[config.mk]
export PLATFORM = ihp-sg13g2
export DESIGN_NAME = mem_port_arbiter
export DESIGN_NICKNAME = d
export VERILOG_FILES = /design/src/rtl/mem_port_arbiter.sv
export SDC_FILE = /design/constraint.sdc
export NUM_CORES = 1
export LEC_CHECK = 0
export ABC_CLOCK_PERIOD_IN_PS = 4300
export BUFFER_PORTS_ARGS = -buffer_cell sg13g2_buf_2
export CORE_AREA = 20 20 162 165
export DETAILED_ROUTE_END_ITERATION = 8
export DIE_AREA = 0 0 182 185
export HOLD_SLACK_MARGIN = 0.05
export PLACE_DENSITY = 0.85
export SYNTH_ARGS = -nofsm -noshare
export SYNTH_HDL_FRONTEND = slang
export SYNTH_SLANG_ARGS = --single-unit
[constraint.sdc]
create_clock -name clk -period 4.3 [get_ports clk]
set_clock_uncertainty 0.05 [all_clocks]
set_input_delay 0.43 -clock clk [delete_from_list [all_inputs] [get_ports clk]]
set_output_delay 0.43 -clock clk [all_outputs]
set_load 0.1 [all_outputs]
[src/rtl/mem_port_arbiter.sv]
// Shares one external memory port between I-cache and D-cache bursts.
// Each whole burst is granted round-robin; the address and direction are latched, and the beats are counted.
module mem_port_arbiter #(
    parameter int ADDR_WIDTH = 64,
    parameter int DATA_WIDTH = 32,
    parameter int BURST_LEN  = 16
) (
    input  logic                  clk,
    input  logic                  arst,
    input  logic                  i_i_req,
    input  logic [ADDR_WIDTH-1:0] i_i_addr,
    output logic                  o_i_grant,
    output logic                  o_i_rvalid,
    output logic [DATA_WIDTH-1:0] o_i_rdata,
    output logic                  o_i_done,
    input  logic                  i_d_req,
    input  logic                  i_d_we,
    input  logic [ADDR_WIDTH-1:0] i_d_addr,
    input  logic [DATA_WIDTH-1:0] i_d_wdata,
    output logic                  o_d_grant,
    output logic                  o_d_wready,
    output logic                  o_d_rvalid,
    output logic [DATA_WIDTH-1:0] o_d_rdata,
    output logic                  o_d_done,
    output logic                  o_mem_req,
    output logic                  o_mem_we,
    output logic [ADDR_WIDTH-1:0] o_mem_addr,
    input  logic                  i_mem_ready,
    output logic                  o_mem_wvalid,
    output logic [DATA_WIDTH-1:0] o_mem_wdata,
    input  logic                  i_mem_wready,
    input  logic                  i_mem_rvalid,
    input  logic [DATA_WIDTH-1:0] i_mem_rdata
);

    localparam int CNT_W = $clog2(BURST_LEN);

    typedef enum logic [1:0] {IDLE, ADDR, DATA, DONE} state_t;

    state_t                  state_reg, state_next;
    logic [CNT_W-1:0]        cnt_reg, cnt_next;
    logic                    owner_d_reg, owner_d_next;   // 1 = D-cache owns the burst
    logic                    last_d_reg, last_d_next;     // 1 = D-cache was served last
    logic                    we_reg, we_next;
    logic [ADDR_WIDTH-1:0]   addr_reg, addr_next;
    logic                    pick_d;
    logic                    beat;

    always_ff @(posedge clk or posedge arst) begin
        if (arst) begin
            state_reg   <= IDLE;
            cnt_reg     <= '0;
            owner_d_reg <= 1'b0;
            last_d_reg  <= 1'b0;
            we_reg      <= 1'b0;
            addr_reg    <= '0;
        end else begin
            state_reg   <= state_next;
            cnt_reg     <= cnt_next;
            owner_d_reg <= owner_d_next;
            last_d_reg  <= last_d_next;
            we_reg      <= we_next;
            addr_reg    <= addr_next;
        end
    end

    // On a tie, serve whichever requester was not served last.
    assign pick_d = i_d_req && (!i_i_req || !last_d_reg);
    assign beat   = we_reg ? i_mem_wready : i_mem_rvalid;

    always_comb begin
        state_next   = state_reg;
        cnt_next     = cnt_reg;
        owner_d_next = owner_d_reg;
        last_d_next  = last_d_reg;
        we_next      = we_reg;
        addr_next    = addr_reg;
        case (state_reg)
            IDLE: begin
                if (i_i_req || i_d_req) begin
                    owner_d_next = pick_d;
                    we_next      = pick_d & i_d_we;
                    addr_next    = pick_d ? i_d_addr : i_i_addr;
                    state_next   = ADDR;
                end
            end
            ADDR: begin
                if (i_mem_ready) begin
                    state_next = DATA;
                end
            end
            DATA: begin
                if (beat) begin
                    if (cnt_reg == CNT_W'(BURST_LEN - 1)) begin
                        state_next = DONE;
                    end else begin
                        cnt_next = cnt_reg + 1'b1;
                    end
                end
            end
            DONE: begin
                last_d_next = owner_d_reg;
                cnt_next    = '0;
                state_next  = IDLE;
            end
            default: state_next = IDLE;
        endcase
    end

    logic busy;
    logic rd_phase;
    logic wr_phase;

    assign busy     = (state_reg != IDLE);
    assign rd_phase = (state_reg == DATA) && !we_reg;
    assign wr_phase = (state_reg == DATA) && we_reg;

    assign o_i_grant    = busy && !owner_d_reg;
    assign o_d_grant    = busy && owner_d_reg;
    assign o_i_done     = (state_reg == DONE) && !owner_d_reg;
    assign o_d_done     = (state_reg == DONE) && owner_d_reg;

    // Read beats reach only the owner, and only during a read burst's data phase.
    assign o_i_rvalid   = rd_phase && !owner_d_reg && i_mem_rvalid;
    assign o_d_rvalid   = rd_phase && owner_d_reg && i_mem_rvalid;
    assign o_i_rdata    = (rd_phase && !owner_d_reg) ? i_mem_rdata : '0;
    assign o_d_rdata    = (rd_phase && owner_d_reg) ? i_mem_rdata : '0;

    assign o_mem_req    = (state_reg == ADDR);
    assign o_mem_we     = busy && we_reg;
    assign o_mem_addr   = addr_reg;
    assign o_mem_wvalid = wr_phase;
    assign o_mem_wdata  = wr_phase ? i_d_wdata : '0;
    assign o_d_wready   = wr_phase && i_mem_wready;

endmodule

**Yosys cells after proc, flatten, opt, wreduce, memory -nomap -nowiden**

Index checks and enable logic that the tools add are counted.

- Logic and storage cells: 55
- Register bits: 73

- Bitwise logic cells: 1
- Reductions and logical operators: 25
- Add/sub/neg operators: 1
- Eq/ne operators: 9
- Mux-type cells: 13

Operators by type and width:

| cell | count |
|---|---|
| $mux 32 | 3 |
| $mux 64 | 1 |
| $logic_and 1x1->1 | 13 |
| $mux 2 | 4 |
| $mux 4 | 2 |
| $ne 2x2->1 const B | 4 |
| $pmux 2 s4 | 1 |
| $pmux 4 s2 | 1 |
| $add 4x1->4 const B | 1 |
| $eq 2x2->1 const B | 2 |
| $eq 4x4->1 const B | 1 |
| $logic_not 1->1 | 4 |
| $reduce_and 4->1 | 1 |
| $reduce_bool 2->1 | 2 |
| $reduce_and 3->1 | 1 |
| $eq 2x1->1 const B | 1 |
| $logic_not 2->1 | 1 |
| $logic_or 1x1->1 | 2 |
| $ne 2x1->1 const B | 1 |
| $reduce_and 2->1 | 1 |
| $and 1x1->1 | 1 |
| $mux 1 | 1 |

**Depth between registers and ports, before layout**

Gate-level depths: netlist of run 1.

- Depth in word-level cells: 4
- Depth in mapped cells: 6
- Gate-level depth less buffers: 3

**Worst setup path before layout of run 1**

No wires, ideal clock.

- Path kind: reg-to-output
- From: register state_reg[0]
- To: output o_mem_wdata[22]
- Arrival: 1.221 ns
- Stages on the path, launching flop included: 7
- Path slack: 2.599 ns
- Cell sequence: dfrbpq_1 buf_16 nand2b_2 nor2_1 buf_2 buf_2 and2_1

- Cells in the longest elaborated chain, start to end: 3

Ends and longest elaborated chain:

| item | line | text |
|---|---|---|
| start, declared | 40 | `state_t state_reg, state_next;` |
| start signal, assigned | 58 | `state_reg <= state_next;` |
| $eq 2x2->1 | 116 | `assign wr_phase = (state_reg == DATA) && we_reg;` |
| $logic_and 1x1->1 | 116 |  |
| net o_mem_wvalid | 29 | `output logic o_mem_wvalid,` |
| $mux 32 | 133 | `assign o_mem_wdata = wr_phase ? i_d_wdata : '0;` |
| end, declared | 30 | `output logic [DATA_WIDTH-1:0] o_mem_wdata,` |

The timed path passes the listed nets, and every way through them passes these cells.

**Worst setup path in the final report of run 1**

- From: register state_reg[0]
- To: output o_mem_wdata[16]

- Cells in the longest elaborated chain, start to end: 3

Ends and longest elaborated chain:

| item | line |
|---|---|
| $eq 2x2->1 | 116 |
| $logic_and 1x1->1 | 116 |
| $mux 32 | 133 |

Every way passes these cells.

==> run_results.csv, run 1 <==
group,metric,value,unit
global_routing,overflow,0,
critical_path,worst_r2r_path_depth,7,
detailed_routing,vias_per_cell,5.90,
pwr,leakage,0.519,uW
placement,port_buffers,369,
critical_path,critPathLaunchType,"flip-flop",
critical_path,critical_path_class,"flip-flop to output pin",
critical_path,critical_path_buf_inv_count,6,
critical_path,crit_end,"o_mem_wdata[16]",
final_layout,largest_reg_flops,64,
yosys,synth-seq-cells,73,
worst_hold_path,hold_depth,2,
detailed_routing,first_iter_violations,415,
run_status,violations,"max-fanout violations",
critical_path,critPathMostFrequentCell,"buf_1",
job,drv_cap,0,
clock_network,cts_made_buffers,17,
critical_path,setup.worst_path.start,"state_reg[0]$_DFFE_PP0P_",
yosys,syn_area,8830,sq um
detailed_routing,wl,32.3,mm
yosys,syn_inst,615,
clock_network,postCtsHoldBufs,0,
critical_path,crit_required,3.82,ns
final_layout,final_cell_mix,"buf_2 (369), and2_1 (166), buf_1 (102)",
detailed_routing,wl_per_cell,31.0,um
critical_path,critical_path.max_fanout,8,
critical_path,max_stage_delay,0.22,ns
floorplanning,die_area,33700,sq um
yosys,synth_area_per_cell,14.4,sq um
timing,worst_slew_pin_slew,0.261,ns
detailed_routing,ant_nets,0,
critical_path,path_delay_family,"buffers and inverters",
timing,hold_ws,0.244,ns
critical_path,r2r-end,"o_mem_addr[12]$_DFFE_PP0P_",
clock_network,clk_pin_slew,0.03,ns
timing,setup_viol,0,
critical_path,r2r-start,"state_reg[1]$_DFFE_PP0P_",
critical_path,crit_chain,"nand2b_2, nor2_1, buf_1, buf_1, buf_1, buf_1, buf_1, and2_1, buf_2",
placement,place.gp.congestion,0.601,
final_layout,fillers,1068,
pwr,peakVddDrop,3.69,mV
global_routing,grt_max_degree,17,
final_layout,antenna_cells,0,
placement,dp_cells,1017,
final_layout,stdcell_count,1041,
timing,relSlewSlack,89.6,%
yosys,synth.yosys.warnings,1,
timing,slew_violations,0,
final_layout,area_growth,47.1,%
worst_hold_path,hp-class,"flip-flop to flip-flop",
global_routing,antenna_found_initial,0,
global_routing,first_global_vias,6149,
clock_network,post-cts-setup-buffers,0,
detailed_routing,drc,0,
critical_path,rrSetupSlack,2.60,ns
final_layout,nets,1236,
clock_network,clockBufferDepth,2,
timing,post-route-period-util,57.3,%
clock_network,clkSinkCount,73,
clock_network,cts_tree,"built",
placement,dp_hpwl,27.6,mm
final_layout,final_layout_size_suffix_gt1_share,37.5,%
clock_network,root_buffer,"buf_8",
detailed_routing,drtPass1Iterations,5,
critical_path,arrival,1.98,ns
run_status,status,"finished, violations left",
final_layout,final_common_cell,"buf_2",
critical_path,end_kind,"output pin",
floorplanning,io_pins,370,
placement,placed_cell_area,12200,sq um
yosys,yosysSeqAreaShare,40.5,%
floorplanning,dieWidth,182,um
floorplanning,start_util,44.6,%
detailed_routing,vias,6147,
critical_path,cp.depth,9,
timing,tns,0,ns
global_routing,grt_pass1_wl,46.0,mm
floorplanning,taps,0,
timing,fmax,406,MHz
yosys,synth_cell_types,26,
clock_network,cts-resized-gates,0,
final_layout,stdcell_area,13000,sq um
final_layout,fin_util,65.6,%
timing,final_hold_viol_count,0,
floorplanning,rows,37,
critical_path,worst_path_max_delay_cell,"dfrbpq_1",
floorplanning,die_h,185,um
global_routing,grt_use_total,12.3,%
floorplanning,core,19800,sq um
timing,drv_fanout,1,
timing,rsz0062_at_grt,"false",
yosys,syn_nets,815,
pwr,power_density,377,nW/um^2
timing,fin_crit,2.46,ns
clock_network,htreeDepth,4,
clock_network,clock_latency,0.29,ns
[Yosys cell counts, drive strengths merged]
library cell,number,area share (%)
and3,2,0.29
nor3,3,0.47
nand3,3,0.31
buf,69,8.1
and2,166,17
o21ai,69,7.1
nor2,10,0.86
mux2,1,0.21
nand2,6,0.49
and4,2,0.33
inv,71,4.4
a21o,2,0.29
nor2b,1,0.10
nand2b,1,0.16
or2,2,0.21
a221oi,64,11
dfrbpq,73,41
a22oi,66,8.1
nand4,3,0.37
nor4,1,0.12
[worst register-to-register path: stages (launching register included)]
cell      delay (ns)
dfrbpq_1        0.21
buf_1           0.14
nor2_2          0.17
nand2_1         0.28
buf_1           0.22
buf_1           0.18
buf_1           0.18
a22oi_1         0.13
[where the power goes]
part           internal (uW)  switching [uW]
combinational            548            2070
clock                    561             239
sequential              1360             121
total                   2470            2430
[metrics by stage]
step,setup slack (ns),power (uW)
after floorplan,2.34,3540
final,1.84,4900
after global placement,2.23,4060
after detailed placement,2.18,4100
after CTS,1.85,4910
after global routing,1.65,5080
[final cells by class]
type / instances / area, sq um / area share (%)
multi-input combinational: 402 / 4150 / 32.0
sequential: 73 / 3580 / 27.5
timing repair buffer: 471 / 4090 / 31.5
clock inverter: 7 / 38.1 / 0.293
clock buffer: 17 / 749 / 5.77
inverter: 71 / 386 / 2.98
[worst min path at each step]
| stage | startpoint | endpoint |
|---|---|---|
| 4_1_cts | o_mem_addr[38]$_DFFE_PP0P_ | o_mem_addr[38]$_DFFE_PP0P_ |
| 2_1_floorplan | last_d_reg$_DFFE_PP0P_ | last_d_reg$_DFFE_PP0P_ |
| 3_5_place_dp | o_mem_addr[38]$_DFFE_PP0P_ | o_mem_addr[38]$_DFFE_PP0P_ |
| 3_3_place_gp | o_mem_addr[20]$_DFFE_PP0P_ | o_mem_addr[20]$_DFFE_PP0P_ |
| 6_report | o_mem_addr[10]$_DFFE_PP0P_ | o_mem_addr[10]$_DFFE_PP0P_ |
| 5_1_grt | i_i_addr[37] | o_mem_addr[37]$_DFFE_PP0P_ |
[metal layers]
metal | track usage (%) | routed length [um] | up-vias
Metal1 | - | - | 3056
Metal2 | 32.0 | 17800 | 2902
Metal3 | 18.8 | 13500 | 186
Metal4 | 0 | 923 | 3
Metal5 | 0 | 28 | -
[cell families after synthesis]
group	count (synthesis)	share of synthesized area, %
AOI/OAI and AO/OA	201	26.0
DFF	73	40.5
and+or+nand+nor	200	20.8
muxes	1	0.205
buffers and inverters	140	12.5
No activity file was read; power rests on OpenSTA's default activity.
==> inputs of run 2 (changes only) <==
==> config.mk (replaced) <==
export PLATFORM = ihp-sg13g2
export DESIGN_NAME = mem_port_arbiter
export DESIGN_NICKNAME = d
export VERILOG_FILES = /design/src/rtl/mem_port_arbiter.sv
export SDC_FILE = /design/constraint.sdc
export NUM_CORES = 1
export LEC_CHECK = 0
export ABC_CLOCK_PERIOD_IN_PS = 2100
export BUFFER_PORTS_ARGS = -buffer_cell sg13g2_buf_2
export CORE_AREA = 20 20 170 173
export DETAILED_ROUTE_END_ITERATION = 8
export DIE_AREA = 0 0 190 193
export HOLD_SLACK_MARGIN = 0.05
export PLACE_DENSITY = 0.8
export SYNTH_ARGS = -nofsm -noshare
export SYNTH_HDL_FRONTEND = slang
export SYNTH_SLANG_ARGS = --single-unit
==> constraint.sdc (replaced) <==
create_clock -name clk -period 2.1 [get_ports clk]
set_clock_uncertainty 0.05 [all_clocks]
set_input_delay 0.21 -clock clk [delete_from_list [all_inputs] [get_ports clk]]
set_output_delay 0.21 -clock clk [all_outputs]
set_load 0.1 [all_outputs]
==> run 2 against run 1 <==
The run still ends with max-fanout violations unresolved. First-iteration DRC count down 3.6%. Cell count increased by 5.4%. Sequential cell count did not move. Die area rose by 8.9%. Design area increased by 6.6%. Global-route usage decreased by 0.33 points. Clock power grew 110%. Power rose by 110%. Combinational power rose by 110%. Non-clock buffer count grew 56. Sequential power is 100% higher. Critical endpoint is now o_mem_wdata[2]. Largest power group unchanged.
==> run_results.csv, run 2 (synthesis results as in run 1) <==
group,metric,value,unit
final_layout,nets,1292,
detailed_routing,ant_nets,0,
timing,worst_slew_pin_slew,0.260,ns
critical_path,critical_path.max_fanout,7,
worst_hold_path,hold_start,"i_i_addr[12]",
timing,fin_crit,1.82,ns
floorplanning,start_util,40.0,%
final_layout,final_layout_size_suffix_gt1_share,36.0,%
pwr,peakVddDrop,7.08,mV
final_layout,final_cell_mix,"buf_2 (374), and2_1 (166), buf_1 (105)",
timing,tns,0,ns
clock_network,cts_made_buffers,17,
detailed_routing,wl,34.4,mm
clock_network,clk_pin_slew,0.03,ns
timing,slew_violations,0,
final_layout,antenna_cells,0,
detailed_routing,first_iter_violations,400,
placement,port_buffers,369,
final_layout,largest_reg_flops,64,
global_routing,overflow,0,
critical_path,end_kind,"output pin",
floorplanning,die_area,36700,sq um
clock_network,clkSinkCount,73,
clock_network,cts_tree,"built",
critical_path,setup.worst_path.start,"state_reg[0]$_DFFE_PP0P_",
final_layout,final_common_cell,"buf_2",
job,drv_cap,0,
final_layout,fillers,1204,
floorplanning,io_pins,370,
floorplanning,rows,39,
final_layout,area_growth,56.7,%
global_routing,grt_use_total,11.9,%
global_routing,grt_pass1_wl,48.7,mm
placement,place.gp.congestion,0.629,
critical_path,arrival,1.56,ns
floorplanning,die_h,193,um
clock_network,root_buffer,"buf_8",
global_routing,use_metal3,17.7,%
detailed_routing,vias_per_cell,5.78,
pwr,power,10100,uW
detailed_routing,vias,6345,
critical_path,critical_path_class,"flip-flop to output pin",
run_status,violations,"max-fanout violations",
timing,relSlewSlack,89.6,%
global_routing,antenna_found_initial,0,
critical_path,r2r-start,"state_reg[0]$_DFFE_PP0P_",
global_routing,first_global_vias,6404,
detailed_routing,wl_per_cell,31.4,um
floorplanning,dieWidth,190,um
global_routing,top_usage_layer,"Metal2",
pwr,power_density,733,nW/um^2
timing,rsz0062_at_grt,"false",
timing,fmax,550,MHz
timing,post-route-period-util,86.6,%
detailed_routing,drc,0,
run_status,status,"finished, violations left",
timing,final_hold_viol_count,0,
final_layout,fin_util,62.7,%
critical_path,crit_required,1.84,ns
worst_hold_path,hp-class,"input pin to flip-flop",
critical_path,critPathLaunchType,"flip-flop",
global_routing,grt_max_degree,17,
clock_network,clockBufferDepth,2,
placement,dp_hpwl,28.5,mm
floorplanning,taps,0,
floorplanning,core,22100,sq um
clock_network,htreeDepth,4,
global_routing,use_metal2,31.7,%
clock_network,clock_latency,0.29,ns
timing,setup_viol,0,
detailed_routing,drtPass1Iterations,4,
timing,drv_fanout,1,
clock_network,post-cts-setup-buffers,0,
pwr,leakage,0.623,uW
global_routing,grtUsagemetal4,0.186,%
run 2: cell types whose count changed in the layout (fill, tap and decap cells not counted), sizes merged:
cell,previous run,this run
buf,488,496
dlygate4sd3,0,48
run 2: power breakdown:
part | switching [uW] | internal (uW)
Combinational | 4290 | 1190
Sequential | 247 | 2780
Clock | 502 | 1150
run 2: critical path, cell delays in order, from the launching register on:
cell      delay, ns
dfrbpq_1       0.22
nand2b_2       0.17
nor2_1         0.22
buf_1          0.18
buf_1          0.15
and2_1         0.11
buf_2          0.21
run 2: routing by layer:
metal	routed length, um	share of wire, %
Metal2	19200	56
Metal3	14000	41
Metal4	1250	3.6
Metal5	27	0.078
run 2: what timing repair did:
item,in CTS,in global routing
gates resized for setup,0,0
hold buffers,46,2
hold endpoints to repair,46,2
run 2: path summary, 6_finish.rpt:
kind	endpoint	slack, ns	cells after the start
hold reg to reg	o_mem_addr[16]$_DFFE_PP0P_	0.24	2
setup reg to reg	o_mem_addr[2]$_DFFE_PP0P_	0.70	5
setup / recovery	o_mem_wdata[2]	0.28	6
max in group asynchronous	state_reg[1]$_DFFE_PP0P_	1.19	4
min in group asynchronous	o_mem_addr[20]$_DFFE_PP0P_	0.23	2
hold / removal	o_mem_addr[12]$_DFFE_PP0P_	0.06	3
run 2: final cells by class:
type / count / area (sq um) / share of cell area [%]
clock inverter: 7 / 38.1 / 0.275
clock buffer: 17 / 749 / 5.41
sequential: 73 / 3580 / 25.8
timing repair buffer: 527 / 4940 / 35.7
inverter: 71 / 386 / 2.79
multi-input combinational: 402 / 4150 / 30.0
run 2: metrics by stage:
step | hold WS [ns] | cell area, sq um | std cells | worst slack, ns
after global routing | 0.0517 | 13800 | 1097 | 0.171
after floorplan | 0.251 | 8830 | 615 | 0.361
after global placement | 0.234 | 12300 | 1025 | 0.650
after CTS | 0.0503 | 13800 | 1095 | 0.277
final | 0.0617 | 13800 | 1097 | 0.282
after detailed placement | 0.236 | 12300 | 1025 | 0.586
==> inputs of run 3 (changes only) <==
==> config.mk (replaced) <==
export PLATFORM = ihp-sg13g2
export DESIGN_NAME = mem_port_arbiter
export DESIGN_NICKNAME = d
export VERILOG_FILES = /design/src/rtl/mem_port_arbiter.sv
export SDC_FILE = /design/constraint.sdc
export NUM_CORES = 1
export LEC_CHECK = 0
export ABC_AREA = 1
export ABC_CLOCK_PERIOD_IN_PS = 2100
export BUFFER_PORTS_ARGS = -buffer_cell sg13g2_buf_2
export CORE_AREA = 20 20 165 168
export DETAILED_ROUTE_END_ITERATION = 8
export DIE_AREA = 0 0 185 188
export HOLD_SLACK_MARGIN = 0.05
export PLACE_DENSITY = 0.81
export SYNTH_ARGS = -nofsm -noshare
export SYNTH_HDL_FRONTEND = slang
export SYNTH_SLANG_ARGS = --single-unit
==> run 3 against run 2 <==
The run still ends with max-fanout violations unresolved. Die area is 5.2% lower. Wire length fell by 11%. Clock power is essentially flat. Non-clock buffer count is 22 lower. Area after synthesis decreased by 8.4%. Fmax decreased by 3.5%. Combinational power up 11%. Power rose by 5.7%. Critical path type unchanged.
==> run_results.csv, run 3 <==
group,metric,value,unit
detailed_routing,drtPass1Iterations,4,
pwr,power.internal,5130,uW
pwr,power.net_switching,5590,uW
timing,fin_crit,1.88,ns
final_layout,antenna_cells,0,
clock_network,cts-resized-gates,0,
floorplanning,taps,0,
clock_network,root_buffer,"buf_8",
pwr,peakVddDrop,9.63,mV
run_status,violations,"max-fanout violations",
yosys,syn_nets,777,
clock_network,post-cts-setup-buffers,0,
clock_network,clk_pin_slew,0.03,ns
floorplanning,die_h,188,um
timing,tns,0,ns
pwr,leakage,0.610,uW
pwr,power_density,819,nW/um^2
critical_path,critical_path_class,"flip-flop to output pin",
global_routing,grt_max_degree,17,
yosys,ys.flop_type,"dfrbpq_1",
timing,rsz0062_at_grt,"false",
clock_network,clock_latency,0.29,ns
clock_network,cts_made_buffers,17,
worst_hold_path,hold_depth,3,
placement,place.gp.congestion,0.616,
yosys,synth_cell_types,22,
floorplanning,io_pins,370,
job,drv_cap,0,
yosys,synth_top_area_share,44.2,%
yosys,synth.yosys.warnings,1,
yosys,syn_inst,577,
final_layout,nets,1261,
detailed_routing,ant_nets,0,
detailed_routing,wl,30.5,mm
global_routing,first_global_vias,5541,
yosys,yosysTopAreaCell,"dfrbpq_1",
final_layout,final_common_cell,"buf_2",
critical_path,end_kind,"output pin",
critical_path,worst_r2r_path_depth,9,
final_layout,area_growth,62.0,%
global_routing,antenna_found_initial,0,
global_routing,overflow,0,
timing,setup_viol,0,
floorplanning,rows,38,
clock_network,clockBufferDepth,2,
timing,worst_slew_pin_slew,0.274,ns
timing,slew_violations,0,
placement,port_buffers,369,
detailed_routing,wl_per_cell,28.6,um
timing,post-route-period-util,89.7,%
final_layout,fillers,1013,
timing,final_hold_viol_count,0,
critical_path,critical_path.max_fanout,8,
timing,relSlewSlack,89.1,%
pwr,swShare,52.1,%
yosys,yosysSeqAreaShare,44.2,%
detailed_routing,vias,5768,
yosys,synthTopCellsByArea,"dfrbpq_1 (44%), a22oi_1 (8.6%), nand2_1 (7.6%)",
global_routing,grt_pass1_wl,42.4,mm
clock_network,htreeDepth,4,
timing,drv_fanout,1,
final_layout,final_cell_mix,"buf_2 (373), inv_1 (111), nand2_1 (85)",
final_layout,largest_reg_flops,64,
final_layout,final_layout_size_suffix_gt1_share,40.6,%
detailed_routing,drc,0,
global_routing,grt_use_total,11.2,%
clock_network,cts_tree,"built",
final_layout,fin_util,63.1,%
worst_hold_path,hp-class,"input pin to flip-flop",
yosys,syn_area,8090,sq um
detailed_routing,vias_per_cell,5.41,
floorplanning,core,20800,sq um
yosys,synth_area_per_cell,14.0,sq um
critical_path,arrival,1.62,ns
pwr,p_comb_share,56.6,%
pwr,clkPwrFrac,15.3,%
critical_path,crit_required,1.84,ns
critical_path,critPathLaunchType,"flip-flop",
floorplanning,start_util,39.0,%
clock_network,clkSinkCount,73,
timing,fmax,531,MHz
placement,dp_hpwl,23.9,mm
run_status,status,"finished, violations left",
yosys,synth_commonest_cells,"inv_1 (104), nand2_1 (85), nor2_1 (81)",
floorplanning,die_area,34800,sq um
pwr,seq_power_share,28.1,%
floorplanning,dieWidth,185,um
yosys,synth-seq-cells,73,
detailed_routing,first_iter_violations,383,
yosys,synth.most_common_cell,"inv_1",
run 3: cell count changes after synthesis, moves of 7 or more:
cell	delta
a221oi_1	-64
buf_1	-32
inv_1	+33
nor2b_1	+33
o21ai_1	-64
nand2_1	+79
buf_4	+7
nor2_1	+72
a21oi_1	+35
a21oi_2	+30
buf_2	-9
and2_1	-166
run 3: what timing repair did:
action / 4_1_cts / 5_1_grt
hold buffers: 52 / 11
setup endpoints to repair: 0 / 0
hold endpoints to repair: 52 / 11
run 3: layer usage:
metal | GRT usage, % | wire (um) | vias to the layer above
Metal1 | - | - | 2850
Metal4 | 0.660 | 1880 | 0
Metal5 | 0 | 0 | -
Metal3 | 15.0 | 11300 | 279
Metal2 | 30.7 | 17400 | 2639
run 3: through the flow:
stage	instances	cell area, sq um	worst slack (ns)	hold slack (ns)	total power, uW
finish	1066	13100	0.216	0.0617	10700
global route	1066	13100	0.0939	0.0508	11100
CTS	1055	12900	0.208	0.0505	10700
detailed placement	979	11300	0.533	0.238	8970
global placement	979	11300	0.608	0.234	8910
floorplan	577	8090	0.282	0.233	7920
run 3: layout make-up:
class / instances / area [sq um] / share of cell area [%]
inverter: 111 / 628 / 4.79
timing repair buffer: 505 / 4910 / 37.5
multi-input combinational: 353 / 3200 / 24.4
clock inverter: 7 / 38.1 / 0.291
clock buffer: 17 / 749 / 5.72
sequential: 73 / 3580 / 27.3
run 3: worst paths after layout:
check | slack, ns | start | to
hold / removal | 0.06 | i_d_addr[21] | o_mem_addr[21]$_DFFE_PP0P_
min in group asynchronous | 0.11 | arst | o_mem_addr[60]$_DFFE_PP0P_
hold reg to reg | 0.24 | o_mem_addr[40]$_DFFE_PP0P_ | o_mem_addr[40]$_DFFE_PP0P_
setup reg to reg | 0.72 | state_reg[1]$_DFFE_PP0P_ | o_mem_addr[16]$_DFFE_PP0P_
max in group asynchronous | 1.21 | arst | o_mem_addr[33]$_DFFE_PP0P_
setup / recovery | 0.22 | state_reg[1]$_DFFE_PP0P_ | o_i_rdata[25]
run 3: logic make-up (layout without fill, tap and decap cells):
kind of cell	Yosys count	count (layout)	synth area share, %
flip-flops	73	73	44.2
AO/OA/AOI/OAI	135	135	18.6
AND/OR/NAND/NOR	218	218	20.9
buffers and inverters	151	640	16.3
run 3: worst max-delay path, cell delays in order (launching register included):
cell and delay (ns):
dfrbpq_1 0.24, inv_4 0.05, nor2_1 0.10, nand3_1 0.27
buf_1 0.18, buf_1 0.15, nor2_1 0.10, buf_2 0.24
run 3: power groups by stage:
stage / logic (uW) / registers [uW] / clock network [uW]
after global placement: 5910 / 3010 / 0
after CTS: 6030 / 3010 / 1660
after detailed placement: 5960 / 3010 / 0
after global routing: 6330 / 3060 / 1730
after floorplan: 2980 / 4940 / 0
final: 6070 / 3020 / 1640
